## src/rtl/program_loader_if.sv

```systemverilog
// Command-stream and write-port bundle between the program loader and its surroundings.
// The loader side uses the master modport: it consumes the byte stream and drives
// the memory and register-file write ports. The system side uses the slave modport.
interface program_loader_if;
    logic [7:0]  in_data;
    logic        in_valid;
    logic        in_ready;
    logic        mem_we;
    logic [29:0] mem_addr;
    logic [31:0] mem_wdata;
    logic        rf_we;
    logic [4:0]  rf_waddr;
    logic [31:0] rf_wdata;

    modport master (
        input  in_data, in_valid,
        output in_ready, mem_we, mem_addr, mem_wdata, rf_we, rf_waddr, rf_wdata
    );

    modport slave (
        output in_data, in_valid,
        input  in_ready, mem_we, mem_addr, mem_wdata, rf_we, rf_waddr, rf_wdata
    );
endinterface

```

## src/rtl/program_loader.sv

```systemverilog
// Program loader: parses a byte command stream (MEM / REG / PC / START) and
// presets memory, the register file and the start PC while holding the machine
// in reset. START releases the machine; any protocol error parks the loader in ERR.
// Optional feature macro LOADER_CHECKSUM_EN: every MEM/REG/PC command carries a
// trailing XOR checksum byte over opcode and payload.
module program_loader #(
    parameter logic [29:0] DEFAULT_PC = 30'h00100000
) (
    input  logic              clk,
    input  logic              rst_n,
    program_loader_if.master  bus,
    output logic [29:0]       start_pc,
    output logic              machine_reset,
    output logic              error
);

    typedef enum logic [2:0] {
        IDLE, ADDR, IDX, DATA, WRITE, RUN, ERR
`ifdef LOADER_CHECKSUM_EN
        , CHK
`endif
    } state_t;

    typedef enum logic [1:0] {K_MEM, K_REG, K_PC} kind_t;

    state_t      state_q, state_d;
    kind_t       kind_q;
    logic [1:0]  cnt_q;
    logic [31:0] addr_q;
    logic [31:0] data_q;
    logic [4:0]  idx_q;
    logic [29:0] pc_q;
`ifdef LOADER_CHECKSUM_EN
    logic [7:0]  csum_q;
`endif

    logic fire;
    logic last_byte;
    logic misaligned;

    assign fire       = bus.in_valid & bus.in_ready;
    assign last_byte  = (cnt_q == 2'd3);
    assign misaligned = (kind_q == K_MEM) && (addr_q[1:0] != 2'b00);

    assign bus.mem_addr  = addr_q[31:2];
    assign bus.mem_wdata = data_q;
    assign bus.rf_waddr  = idx_q;
    assign bus.rf_wdata  = data_q;
    assign start_pc      = pc_q;

    // State register; reset discards any partially received command.
    always_ff @(posedge clk or negedge rst_n) begin
        if (!rst_n) state_q <= IDLE;
        else        state_q <= state_d;
    end

    // Next-state decode driven by accepted bytes.
    always_comb begin
        state_d = state_q;
        case (state_q)
            IDLE: begin
                if (fire) begin
                    case (bus.in_data)
                        8'h01, 8'h03: state_d = ADDR;
                        8'h02:        state_d = IDX;
                        8'h04:        state_d = RUN;
                        default:      state_d = ERR;
                    endcase
                end
            end
            ADDR: begin
                if (fire && last_byte) begin
                    if (kind_q == K_MEM) state_d = DATA;
`ifdef LOADER_CHECKSUM_EN
                    else                 state_d = CHK;
`else
                    else                 state_d = IDLE;
`endif
                end
            end
            IDX: begin
                if (fire) state_d = DATA;
            end
            DATA: begin
                if (fire && last_byte) begin
`ifdef LOADER_CHECKSUM_EN
                    state_d = CHK;
`else
                    state_d = misaligned ? ERR : WRITE;
`endif
                end
            end
`ifdef LOADER_CHECKSUM_EN
            CHK: begin
                if (fire) begin
                    if (bus.in_data != csum_q) state_d = ERR;
                    else if (kind_q == K_PC)   state_d = IDLE;
                    else                       state_d = misaligned ? ERR : WRITE;
                end
            end
`endif
            WRITE:   state_d = IDLE;
            RUN:     state_d = RUN;
            ERR:     state_d = ERR;
            default: state_d = ERR;
        endcase
    end

    // Output decode: handshake, one-cycle write strobes, run/error status.
    always_comb begin
        bus.in_ready  = 1'b0;
        bus.mem_we    = 1'b0;
        bus.rf_we     = 1'b0;
        error         = 1'b0;
        machine_reset = 1'b1;
        case (state_q)
            IDLE, ADDR, IDX, DATA: bus.in_ready = 1'b1;
`ifdef LOADER_CHECKSUM_EN
            CHK:                   bus.in_ready = 1'b1;
`endif
            WRITE: begin
                bus.mem_we = (kind_q == K_MEM);
                bus.rf_we  = (kind_q == K_REG);
            end
            RUN:     machine_reset = 1'b0;
            ERR:     error = 1'b1;
            default: ;
        endcase
    end

    // Field assembly: shift payload bytes MSB first, track command kind and start PC.
    always_ff @(posedge clk or negedge rst_n) begin
        if (!rst_n) begin
            kind_q <= K_MEM;
            cnt_q  <= 2'd0;
            addr_q <= 32'd0;
            data_q <= 32'd0;
            idx_q  <= 5'd0;
            pc_q   <= DEFAULT_PC;
`ifdef LOADER_CHECKSUM_EN
            csum_q <= 8'd0;
`endif
        end else if (fire) begin
            case (state_q)
                IDLE: begin
                    case (bus.in_data)
                        8'h01:   kind_q <= K_MEM;
                        8'h02:   kind_q <= K_REG;
                        default: kind_q <= K_PC;
                    endcase
                end
                ADDR: begin
                    addr_q <= {addr_q[23:0], bus.in_data};
                    cnt_q  <= cnt_q + 2'd1;
`ifndef LOADER_CHECKSUM_EN
                    if (last_byte && kind_q == K_PC)
                        pc_q <= {addr_q[23:0], bus.in_data[7:2]};
`endif
                end
                IDX: idx_q <= bus.in_data[4:0];
                DATA: begin
                    data_q <= {data_q[23:0], bus.in_data};
                    cnt_q  <= cnt_q + 2'd1;
                end
`ifdef LOADER_CHECKSUM_EN
                CHK: begin
                    if (kind_q == K_PC && bus.in_data == csum_q)
                        pc_q <= addr_q[31:2];
                end
`endif
                default: ;
            endcase
`ifdef LOADER_CHECKSUM_EN
            if (state_q == IDLE) csum_q <= bus.in_data;
            else                 csum_q <= csum_q ^ bus.in_data;
`endif
        end
    end

endmodule

```

## src/flat_wrapper.sv

```systemverilog
// flat-port wrapper written by rule: the top's interface ports become plain ports
module program_loader_flat 
#(
    parameter logic [29:0] DEFAULT_PC = 30'h00100000
)
  (clk, rst_n, start_pc, machine_reset, error, bus_in_data, bus_in_valid, bus_in_ready, bus_mem_we, bus_mem_addr, bus_mem_wdata, bus_rf_we, bus_rf_waddr, bus_rf_wdata);
  program_loader_if bus_i ();
  input  logic clk;
  input  logic rst_n;
  output logic [29:0] start_pc;
  output logic machine_reset;
  output logic error;
  input wire logic [$bits(bus_i.in_data)-1:0] bus_in_data;
  input wire logic [$bits(bus_i.in_valid)-1:0] bus_in_valid;
  output wire logic [$bits(bus_i.in_ready)-1:0] bus_in_ready;
  output wire logic [$bits(bus_i.mem_we)-1:0] bus_mem_we;
  output wire logic [$bits(bus_i.mem_addr)-1:0] bus_mem_addr;
  output wire logic [$bits(bus_i.mem_wdata)-1:0] bus_mem_wdata;
  output wire logic [$bits(bus_i.rf_we)-1:0] bus_rf_we;
  output wire logic [$bits(bus_i.rf_waddr)-1:0] bus_rf_waddr;
  output wire logic [$bits(bus_i.rf_wdata)-1:0] bus_rf_wdata;
  assign bus_i.in_data = bus_in_data;
  assign bus_i.in_valid = bus_in_valid;
  assign bus_in_ready = bus_i.in_ready;
  assign bus_mem_we = bus_i.mem_we;
  assign bus_mem_addr = bus_i.mem_addr;
  assign bus_mem_wdata = bus_i.mem_wdata;
  assign bus_rf_we = bus_i.rf_we;
  assign bus_rf_waddr = bus_i.rf_waddr;
  assign bus_rf_wdata = bus_i.rf_wdata;
  program_loader #(.DEFAULT_PC(DEFAULT_PC)) u_core (.clk(clk), .rst_n(rst_n), .bus(bus_i), .start_pc(start_pc), .machine_reset(machine_reset), .error(error));
endmodule
```

## config.mk

```make
export PLATFORM = ihp-sg13g2
export DESIGN_NAME = program_loader_flat
export DESIGN_NICKNAME = d
export VERILOG_FILES = /design/src/rtl/program_loader_if.sv /design/src/rtl/program_loader.sv /design/src/flat_wrapper.sv
export SDC_FILE = /design/constraint.sdc
export NUM_CORES = 1
export LEC_CHECK = 0
export ABC_AREA = 1
export BUFFER_PORTS_ARGS = -buffer_cell sg13g2_buf_1
export CAP_MARGIN = 40
export CORE_ASPECT_RATIO = 1.5
export CORE_MARGIN = 20
export CORE_UTILIZATION = 56
export DETAILED_ROUTE_END_ITERATION = 16
export GPL_TIMING_DRIVEN = 1
export HOLD_SLACK_MARGIN = 0.15
export PLACE_DENSITY = 0.86
export SYNTH_ARGS = -nofsm -noshare
export SYNTH_HDL_FRONTEND = slang
export SYNTH_SLANG_ARGS = --single-unit
```

## constraint.sdc

```tcl
create_clock -name clk -period 1.55 [get_ports clk]
set_clock_uncertainty 0.1 [all_clocks]
set_input_delay 0.155 -clock clk [delete_from_list [all_inputs] [get_ports clk]]
set_output_delay 0.155 -clock clk [all_outputs]
set_load 0.01 [all_outputs]
```

==> metrics, run 1 <==
status=complete, but fails checks; failing checks=max-fanout violations; worst slew pin tran=0.270 ns; cell area after synthesis=roughly 8500 um^2; fin cells=~650; RSZ-0062 raised after global routing=no; FF-to-FF Start=u_core.state_q[0]; post-synthesis cell type count=20; IO Pins=around 150; CP Max Fanout=8; Avg Inst Size Synth=17.4 um^2; Flop pwr share=0.547; Die Span X=141 um; Longest Clk Path Bufs=2; Num Clock Sinks=~110; f_max=around 700 MHz; gpl congestion=~0.6; Tap Count=0; CTS root buf=buf_8; CP endpoint kind=register; global-route wire length before repair=26.2 mm; Sw Share=0.266; Clock Latency Late Sink=between 0.2 and 0.3 ns; CORE AREA=about 15000 um^2; Initial Util=0.575; number of global-route vias before repair=around 3700; reg-to-reg endpoint=u_core.start_pc[24]; DR vias=around 3700; Peak VDD IR=11200 uV; Final Hold Viols=0; synthesis warning total=1; Metal3 WL=approximately 6.5 mm; DR top layer=Metal5; sequential share of the synthesized area=0.610; Clock transition at path regs=0.03 ns; CTS buffer count=17; Cell Pwr Density=approximately 1100 nW/um^2; Metal4 wire length=about 790 um; endpoints failing setup=0; normalized max-slew margin=0.892; fin crit share=0.921; number of cell rows=39; most common cell after layout, fill and taps aside=buf_1; Post-Syn Nets=500; WL per Instance=about 27 um; max-fanout violation count=1; aggregate routed wire length=roughly 17 mm; Ant. Diodes=0; Worst Reg-to-Reg Cells=8; pins over their slew limit=0; Hold WS=between 0.15 and 0.2 ns; max_cap viols=0; Via density=between 5 and 6; Metal2 WL=9.80 mm; worst reg-to-reg setup slack=between 0.1 and 0.15 ns; worst hold endpoint=u_core.cnt_q[1]; total negative setup slack=0 ns; Pleak=365 nW; initial antenna violation count=0; IO Port Bufs=around 140; drt first-iter violations=~280; Req. time, crit path=between 1.5 and 2 ns; H-tree lvl count=4; combinational power share=0.239; CP Class=reg -> reg; Clock power frac=0.214; worst hold start=u_core.cnt_q[1]; Filler cells=approximately 660; Area growth syn-to-layout=19.8%; commonest non-fill, non-tap cells in the layout=188 x buf_1, 106 x dfrbpq_1, 83 x nand2_1, 77 x o21ai_1, 55 x inv_1; CTS tree=done; dpl cells=roughly 600; Tmin final=about 1.4 ns; Syn Inst Count=approximately 500; Critical Path AT=about 1.5 ns; post-route ant nets=0; total net switching power=2.86 mW; worst hold path class=reg -> reg; Post-CTS Setup Bufs=0; Remaining DRCs=0; Yosys reg bits=106; Die ar.=~27000 um^2; Die H=191 um; Tot GR Track Use=0.0891; largest net degree at the start of global routing=17; HPWL Detailed=13.8 mm; sequential cell area=5190 um^2; Final nets=about 650; DRT Pass-1 Iters=4; internal power=7.92 mW; Hold Path Depth=1; share of cells above drive strength 1=0.0729; total grt overflow=0; area of the multi-input gates=~2200 um^2; CP startpoint kind=register
## metrics by stage
step           worst slack, ns  area, um^2  power (mW)   util
2_1_floorplan            0.503        8510        7.52      -
3_3_place_gp             0.262        9180        8.38  0.621
3_5_place_dp             0.149        9200        8.52  0.622
4_1_cts                 0.0821       10200        10.9  0.689
5_1_grt                 0.0400       10200        11.3  0.689
6_report                 0.123       10200        10.8  0.689
## timing repair
item                       CTS  global route
resized for setup            0             3
hold buffers                13             0
setup endpoints to repair    0            11
hold endpoints to repair    32             0
## sequential cells by signal (all words and copies together), names as in the netlist
register / flops
u_core.state_q: 3
u_core.bus.mem_wdata: 32
u_core.start_pc: 30
u_core.addr_q: 32
u_core.bus.rf_waddr: 5
u_core.kind_q: 2
u_core.cnt_q: 2
## per-layer routing
metal,vias to the layer above,global-route usage
Metal3,118,0.118
Metal1,1900,-
Metal5,-,0
Metal4,6,0.00857
Metal2,1642,0.247
## kinds of logic (layout without fill, tap and decap cells)
| kind of cell | after synthesis | in the layout | synth area share |
|---|---|---|---|
| and+or+nand+nor | 139 | 139 | 0.127 |
| buffers and inverters | 133 | 289 | 0.134 |
| DFF | 106 | 106 | 0.610 |
| AOI/OAI and AO/OA | 101 | 101 | 0.108 |
| muxes | 8 | 8 | 0.0171 |
| xor gates and xnor gates | 2 | 2 | 0.00341 |
## cell usage after synthesis (all sizes together)
library cell / number / area (um^2)
xnor2: 2 / 29.0
a21oi: 22 / 200
dfrbpq: 106 / 5190
buf: 83 / 864
nor2: 34 / 254
a22oi: 1 / 10.8
nand2: 95 / 733
o21ai: 77 / 699
nor3: 4 / 36.3
nand4: 1 / 10.9
inv: 50 / 278
a21o: 1 / 12.7
nand3: 5 / 45.4
mux2: 8 / 145
## power groups by stage
stage	combinational (mW)	sequential [mW]	clock (mW)
finish	2.58	5.90	2.31
global route	2.87	6.01	2.43
CTS	2.62	5.91	2.34
detailed placement	2.58	5.93	0
global placement	2.48	5.90	0
floorplan	1.59	5.93	0
## critical path: stages, from the launching register on
cell	delay [ns]
dfrbpq_1	0.26
inv_4	0.06
nor2_2	0.10
nand2_2	0.08
nor2_2	0.14
nand2_2	0.18
buf_8	0.13
buf_2	0.13
o21ai_1	0.10
## how the worst max path moves through the flow
stage                      start             endpoint  slack [ns]  cells after the start
2_1_floorplan  u_core.state_q[0]  u_core.start_pc[22]        0.50                      9
3_3_place_gp   u_core.state_q[0]   u_core.start_pc[4]        0.26                      8
3_5_place_dp               rst_n     u_core.addr_q[7]        0.15                      5
4_1_cts                    rst_n     u_core.addr_q[7]        0.08                      6
5_1_grt        u_core.state_q[0]  u_core.start_pc[15]        0.04                      9
6_report       u_core.state_q[0]  u_core.start_pc[24]        0.12                      8
## final cells by class
type                            count  area share
Inverter                           50      0.0272
Sequential cell                   106       0.509
Clock inverter                      6     0.00320
Multi-Input combinational cell    250       0.213
Timing Repair Buffer              216       0.173
Clock buffer                       17      0.0735
No activity file was read; power rests on OpenSTA's default activity.
==> run 2: changes to the inputs <==
--- a/config.mk
+++ b/config.mk
@@ -15,6 +15,7 @@
 export GPL_TIMING_DRIVEN = 1
 export HOLD_SLACK_MARGIN = 0.15
 export PLACE_DENSITY = 0.86
+export SETUP_SLACK_MARGIN = 0.3
 export SYNTH_ARGS = -nofsm -noshare
 export SYNTH_HDL_FRONTEND = slang
 export SYNTH_SLANG_ARGS = --single-unit
==> metrics, run 2 (same netlist as run 1, synthesis figures left out) <==
worst hold endpoint=u_core.start_pc[29]; Buffers & Inverters on Critical Path=4; Area growth syn-to-layout=21.0%; CORE AREA=14800 um^2; most common cell after layout, fill and taps aside=buf_1; Worst Reg-to-Reg Cells=8; Final Hold Viols=0; max_cap viols=0; share of cells above drive strength 1=0.0949; drt first-iter violations=between 200 and 300; aggregate routed wire length=~17 mm; DRT Pass-1 Iters=4; reg-to-reg endpoint=u_core.start_pc[15]; Flop pwr share=0.544; initial antenna violation count=0; CP peak stage delay=0.36 ns; Initial Util=0.575; Crit path max-delay family=buffers and inverters; dpl cells=around 610; worst reg-to-reg setup slack=0.36 ns; Die Span X=between 100 and 150 um; Longest Clk Path Bufs=2; CTS buffer count=17; Cell Pwr Density=1060 nW/um^2; H-tree lvl count=4; Num Clock Sinks=106; FF-to-FF Start=u_core.state_q[0]; gpl congestion=0.599; pins over their slew limit=0; number of global-route vias before repair=about 3700; Hold WS=~0.18 ns; total grt overflow=0; fin crit share=0.770; WL per Instance=between 20 and 30 um; Tap Count=0; Metal3 WL=~6.5 mm; number of cell rows=39; worst slew pin tran=around 0.26 ns; Die H=191 um; max-fanout violation count=1; Sw Share=0.267; Metal4 wire length=~850 um; IO Port Bufs=around 140; Via density=between 5 and 6; HPWL Detailed=13.8 mm; Tmin final=~1.2 ns; Clock Latency Late Sink=between 0.2 and 0.3 ns; global-route wire length before repair=roughly 26 mm; CP startpoint kind=input port; largest net degree at the start of global routing=17; Hold Path Depth=2; worst hold start=u_core.start_pc[29]; final core area utilization=0.696; Die ar.=about 27000 um^2; DR vias=3735; cell with the largest stage delay on the worst path=dlygate4sd3_1; Clock transition at path regs=~0.030 ns; f_max=838 MHz; Peak VDD IR=between 10000 and 15000 uV; worst hold path class=reg -> reg; IO Pins=between 100 and 150; RSZ-0062 raised after global routing=yes; post-route ant nets=0; combinational power share=0.243; Remaining DRCs=0; endpoints failing setup=0; CTS tree=done; internal power=approximately 8.0 mW; normalized max-slew margin=0.895; crit path launch=bus_in_data[0]; CP endpoint kind=register; Tot GR Track Use=0.0889; fin cells=roughly 650; Clock power frac=0.213; commonest non-fill, non-tap cells in the layout=190 x buf_1, 104 x dfrbpq_1, 82 x nand2_1, 77 x o21ai_1, 53 x inv_1; Pleak=359 nW; Ant. Diodes=0; Final nets=660; CP Max Fanout=4; total net switching power=2.90 mW; status=complete, but fails checks; CTS root buf=buf_8; CP Class=in -> reg; total negative setup slack=0 ns; failing checks=max-fanout violations; most used cell, CP=inv_1; Worst path depth=8; Critical Path AT=1.27 ns; Metal2 WL=9.94 mm; Req. time, crit path=~1.6 ns; CP Cell Sequence=dlygate4sd3_1 -> buf_1 -> inv_1 -> nand2_1 -> nor2_1 -> inv_1 -> nor3_1 -> a21o_1
## run 2: cell types whose count changed in the layout (fill, tap and decap cells not counted), sizes merged
cell,previous run,this run
dlygate4sd3,13,10
buf,220,231
## run 2: final cells by class
class                           instances  area [um^2]
Sequential cell                       106         5200
Fill cell                             659         4500
Multi-Input combinational cell        250         2190
Timing Repair Buffer                  224         1850
Clock buffer                           17          749
Inverter                               50          281
Clock inverter                          6         32.7
## run 2: tightest hold or removal path, cell delays in order (launching register included)
cell and delay, ns:
dfrbpq_1 0.18, nand2_2 0.04, o21ai_1 0.03
## run 2: power by group through the flow
stage | Sequential [mW] | Clock [mW] | Combinational, mW
after floorplan | 5.93 | 0 | 1.59
after global placement | 5.90 | 0 | 2.48
after detailed placement | 5.93 | 0 | 2.58
after CTS | 5.92 | 2.34 | 2.63
after global routing | 6.02 | 2.43 | 2.93
final | 5.91 | 2.31 | 2.64
## run 2: worst max-delay path by stage
stage	to	slack, ns
2_1_floorplan	u_core.start_pc[22]	0.50
3_3_place_gp	u_core.start_pc[4]	0.26
3_5_place_dp	u_core.addr_q[7]	0.15
4_1_cts	u_core.start_pc[24]	0.30
5_1_grt	u_core.bus.mem_wdata[26]	0.28
6_report	u_core.kind_q[0]	0.36
## run 2: timing repair
action,in CTS,in global routing
setup endpoints to repair,74,55
hold buffers,10,0
gates resized for setup,7,14
pin swaps,2,5
endpoints found under the hold margin,32,0
setup buffers,4,7
## run 2: per-stage QoR
stage | area [um^2] | total power, mW | worst slack, ns
2_1_floorplan | 8510 | 7.52 | 0.503
3_3_place_gp | 9180 | 8.38 | 0.262
3_5_place_dp | 9200 | 8.52 | 0.149
4_1_cts | 10200 | 10.9 | 0.301
5_1_grt | 10300 | 11.4 | 0.283
6_report | 10300 | 10.9 | 0.356
## run 2: metal layers
metal | share of wire | global-route usage | vias up
Metal5 | 0.00012 | 0 | -
Metal4 | 0.049 | 0.00752 | 2
Metal3 | 0.38 | 0.118 | 133
Metal2 | 0.57 | 0.248 | 1689
Metal1 | - | - | 1911
==> run 3: changes to the inputs <==
--- a/config.mk
+++ b/config.mk
@@ -10,11 +10,11 @@
 export CAP_MARGIN = 40
 export CORE_ASPECT_RATIO = 1.5
 export CORE_MARGIN = 20
-export CORE_UTILIZATION = 56
+export CORE_UTILIZATION = 47
 export DETAILED_ROUTE_END_ITERATION = 16
 export GPL_TIMING_DRIVEN = 1
 export HOLD_SLACK_MARGIN = 0.15
-export PLACE_DENSITY = 0.86
+export PLACE_DENSITY = 0.76
 export SETUP_SLACK_MARGIN = 0.3
 export SYNTH_ARGS = -nofsm -noshare
 export SYNTH_HDL_FRONTEND = slang
==> constraint.sdc (replaced) <==
create_clock -name clk -period 1 [get_ports clk]
set_clock_uncertainty 0.1 [all_clocks]
set_input_delay 0.1 -clock clk [delete_from_list [all_inputs] [get_ports clk]]
set_output_delay 0.1 -clock clk [all_outputs]
set_load 0.01 [all_outputs]
==> metrics, run 3 (same netlist as run 1, synthesis figures left out) <==
number of global-route vias before repair=4680; RSZ-0062 raised after global routing=yes; fin crit share=1.36; CTS root buf=buf_8; worst hold path class=in -> reg; Flop pwr share=0.391; IO Pins=145; most common cell after layout, fill and taps aside=buf_1; Tmin final=1.36 ns; DR vias=between 5000 and 6000; CORE AREA=17400 um^2; CTS buffer count=17; total grt overflow=0; Die Span X=150 um; Via density=approximately 6.7; Filler cells=about 330; commonest non-fill, non-tap cells in the layout=179 x buf_1, 148 x buf_8, 85 x dfrbpq_2, 77 x o21ai_1, 57 x nand2_2; Tap Count=0; DRT Pass-1 Iters=5; dpl cells=about 640; Clock transition at path regs=about 0.030 ns; cell with the largest stage delay on the worst path=dfrbpq_2; CP Max Fanout=7; internal power=18.2 mW; H-tree lvl count=4; Longest Clk Path Bufs=2; Setup WS post-layout=-0.364 ns; Final nets=833; CTS tree=done; Tot GR Track Use=0.122; global-route wire length before repair=around 40 mm; Area growth syn-to-layout=83.5%; Clock power frac=0.153; CP Class=reg -> reg; normalized max-slew margin=0.924; sequential cell area=5350 um^2; CP peak stage delay=0.21 ns; drt first-iter violations=around 550; f_max=between 700 and 800 MHz; Cell Pwr Density=around 1700 nW/um^2; HPWL Detailed=around 14 mm; CP Cell Sequence=inv_4 -> nor2_2 -> buf_1 -> buf_2 -> nand3_1 -> buf_8 -> buf_16 -> buf_8 -> o21ai_1; Pleak=~370 nW; IO Port Bufs=between 100 and 150; Die H=between 200 and 250 um; largest net degree at the start of global routing=17; endpoints failing setup=111; CP startpoint kind=register; Clock Latency Late Sink=roughly 0.30 ns; most used cell, CP=buf_8; max_cap viols=0; Ant. Diodes=0; dpl cell area=9970 um^2; worst slew pin tran=0.191 ns; Critical Path AT=between 1 and 1.5 ns; WL per Instance=between 40 and 50 um; share of cells above drive strength 1=0.504; Sw Share=0.297; initial antenna violation count=0; Tot Pwr=25.8 mW; failing checks=negative hold slack, max-fanout violations, negative setup slack; max-fanout violation count=1; Req. time, crit path=roughly 1.1 ns; Hold WS=-0.0453 ns; gpl congestion=roughly 0.53; post-route cell area=around 16000 um^2; aggregate routed wire length=between 30 and 40 mm; total net switching power=roughly 7.7 mW; Initial Util=0.490; Final Hold Viols=2; Peak VDD IR=between 30000 and 40000 uV; Num Clock Sinks=~110; pins over their slew limit=0; CP endpoint kind=register; status=complete, but fails checks; area of the multi-input gates=between 2000 and 2500 um^2; Die ar.=~30000 um^2; fin cells=between 800 and 900; combinational power share=0.455; Remaining DRCs=0; post-route ant nets=0; number of cell rows=42
## run 3: cell types whose count changed in the layout (fill, tap and decap cells not counted), sizes merged
cell / previous run / this run
dlygate4sd2: 0 / 3
buf: 231 / 416
dlygate4sd3: 10 / 4
## run 3: critical path, delay by kind of cell (launching register included)
family / cells / cell delay, ns
compound gates: 1 / 0.14
simple gates: 2 / 0.23
buf+inv: 6 / 0.53
flops: 1 / 0.21
## run 3: final timing paths
path	from	to	slack [ns]	cells past startpoint
worst max-delay path	u_core.state_q[0]	u_core.bus.mem_wdata[26]	-0.36	9
max in group asynchronous	rst_n	u_core.start_pc[1]	0.09	5
worst min-delay path	bus_in_data[5]	u_core.addr_q[5]	-0.05	3
worst max register to register	u_core.state_q[0]	u_core.bus.mem_wdata[26]	-0.36	9
worst min register to register	u_core.start_pc[14]	u_core.start_pc[14]	0.20	2
min in group asynchronous	rst_n	u_core.start_pc[8]	0.31	2
## run 3: final cells by class
cell class,count,area share
Inverter,50,0.0188
Clock buffer,26,0.0522
Sequential cell,106,0.343
Timing Repair Buffer,397,0.424
Clock inverter,6,0.00209
Multi-Input combinational cell,250,0.160
## run 3: layer usage
metal / vias up / GRT usage / routed length (um)
Metal5: - / 0 / 63
Metal4: 14 / 0.0149 / 4340
Metal1: 2265 / - / -
Metal2: 2803 / 0.354 / 18300
Metal3: 484 / 0.142 / 12400
## run 3: power groups by stage
| stage | combinational, mW | sequential [mW] | clock, mW |
|---|---|---|---|
| 3_3_place_gp | 4.41 | 9.22 | 0 |
| 4_1_cts | 9.16 | 9.66 | 3.78 |
| 6_report | 11.8 | 10.1 | 3.96 |
| 5_1_grt | 12.3 | 10.2 | 4.10 |
| 3_5_place_dp | 4.55 | 9.29 | 0 |
| 2_1_floorplan | 2.64 | 9.25 | 0 |
## run 3: stage by stage
| step | utilization | setup TNS, ns | setup slack, ns |
|---|---|---|---|
| 2_1_floorplan | - | -0.254 | -0.0101 |
| 3_3_place_gp | 0.574 | -2.27 | -0.0581 |
| 3_5_place_dp | 0.574 | -6.47 | -0.146 |
| 4_1_cts | 0.824 | -8.83 | -0.147 |
| 5_1_grt | 0.898 | -29.75 | -0.411 |
| 6_report | 0.898 | -26.92 | -0.364 |
## run 3: repair_timing
action,CTS,global route
hold buffers,8,3
gates resized for setup,390,104
endpoints found under the hold margin,45,20
setup endpoints to repair,240,343
setup buffers,103,54
pin swaps,12,15
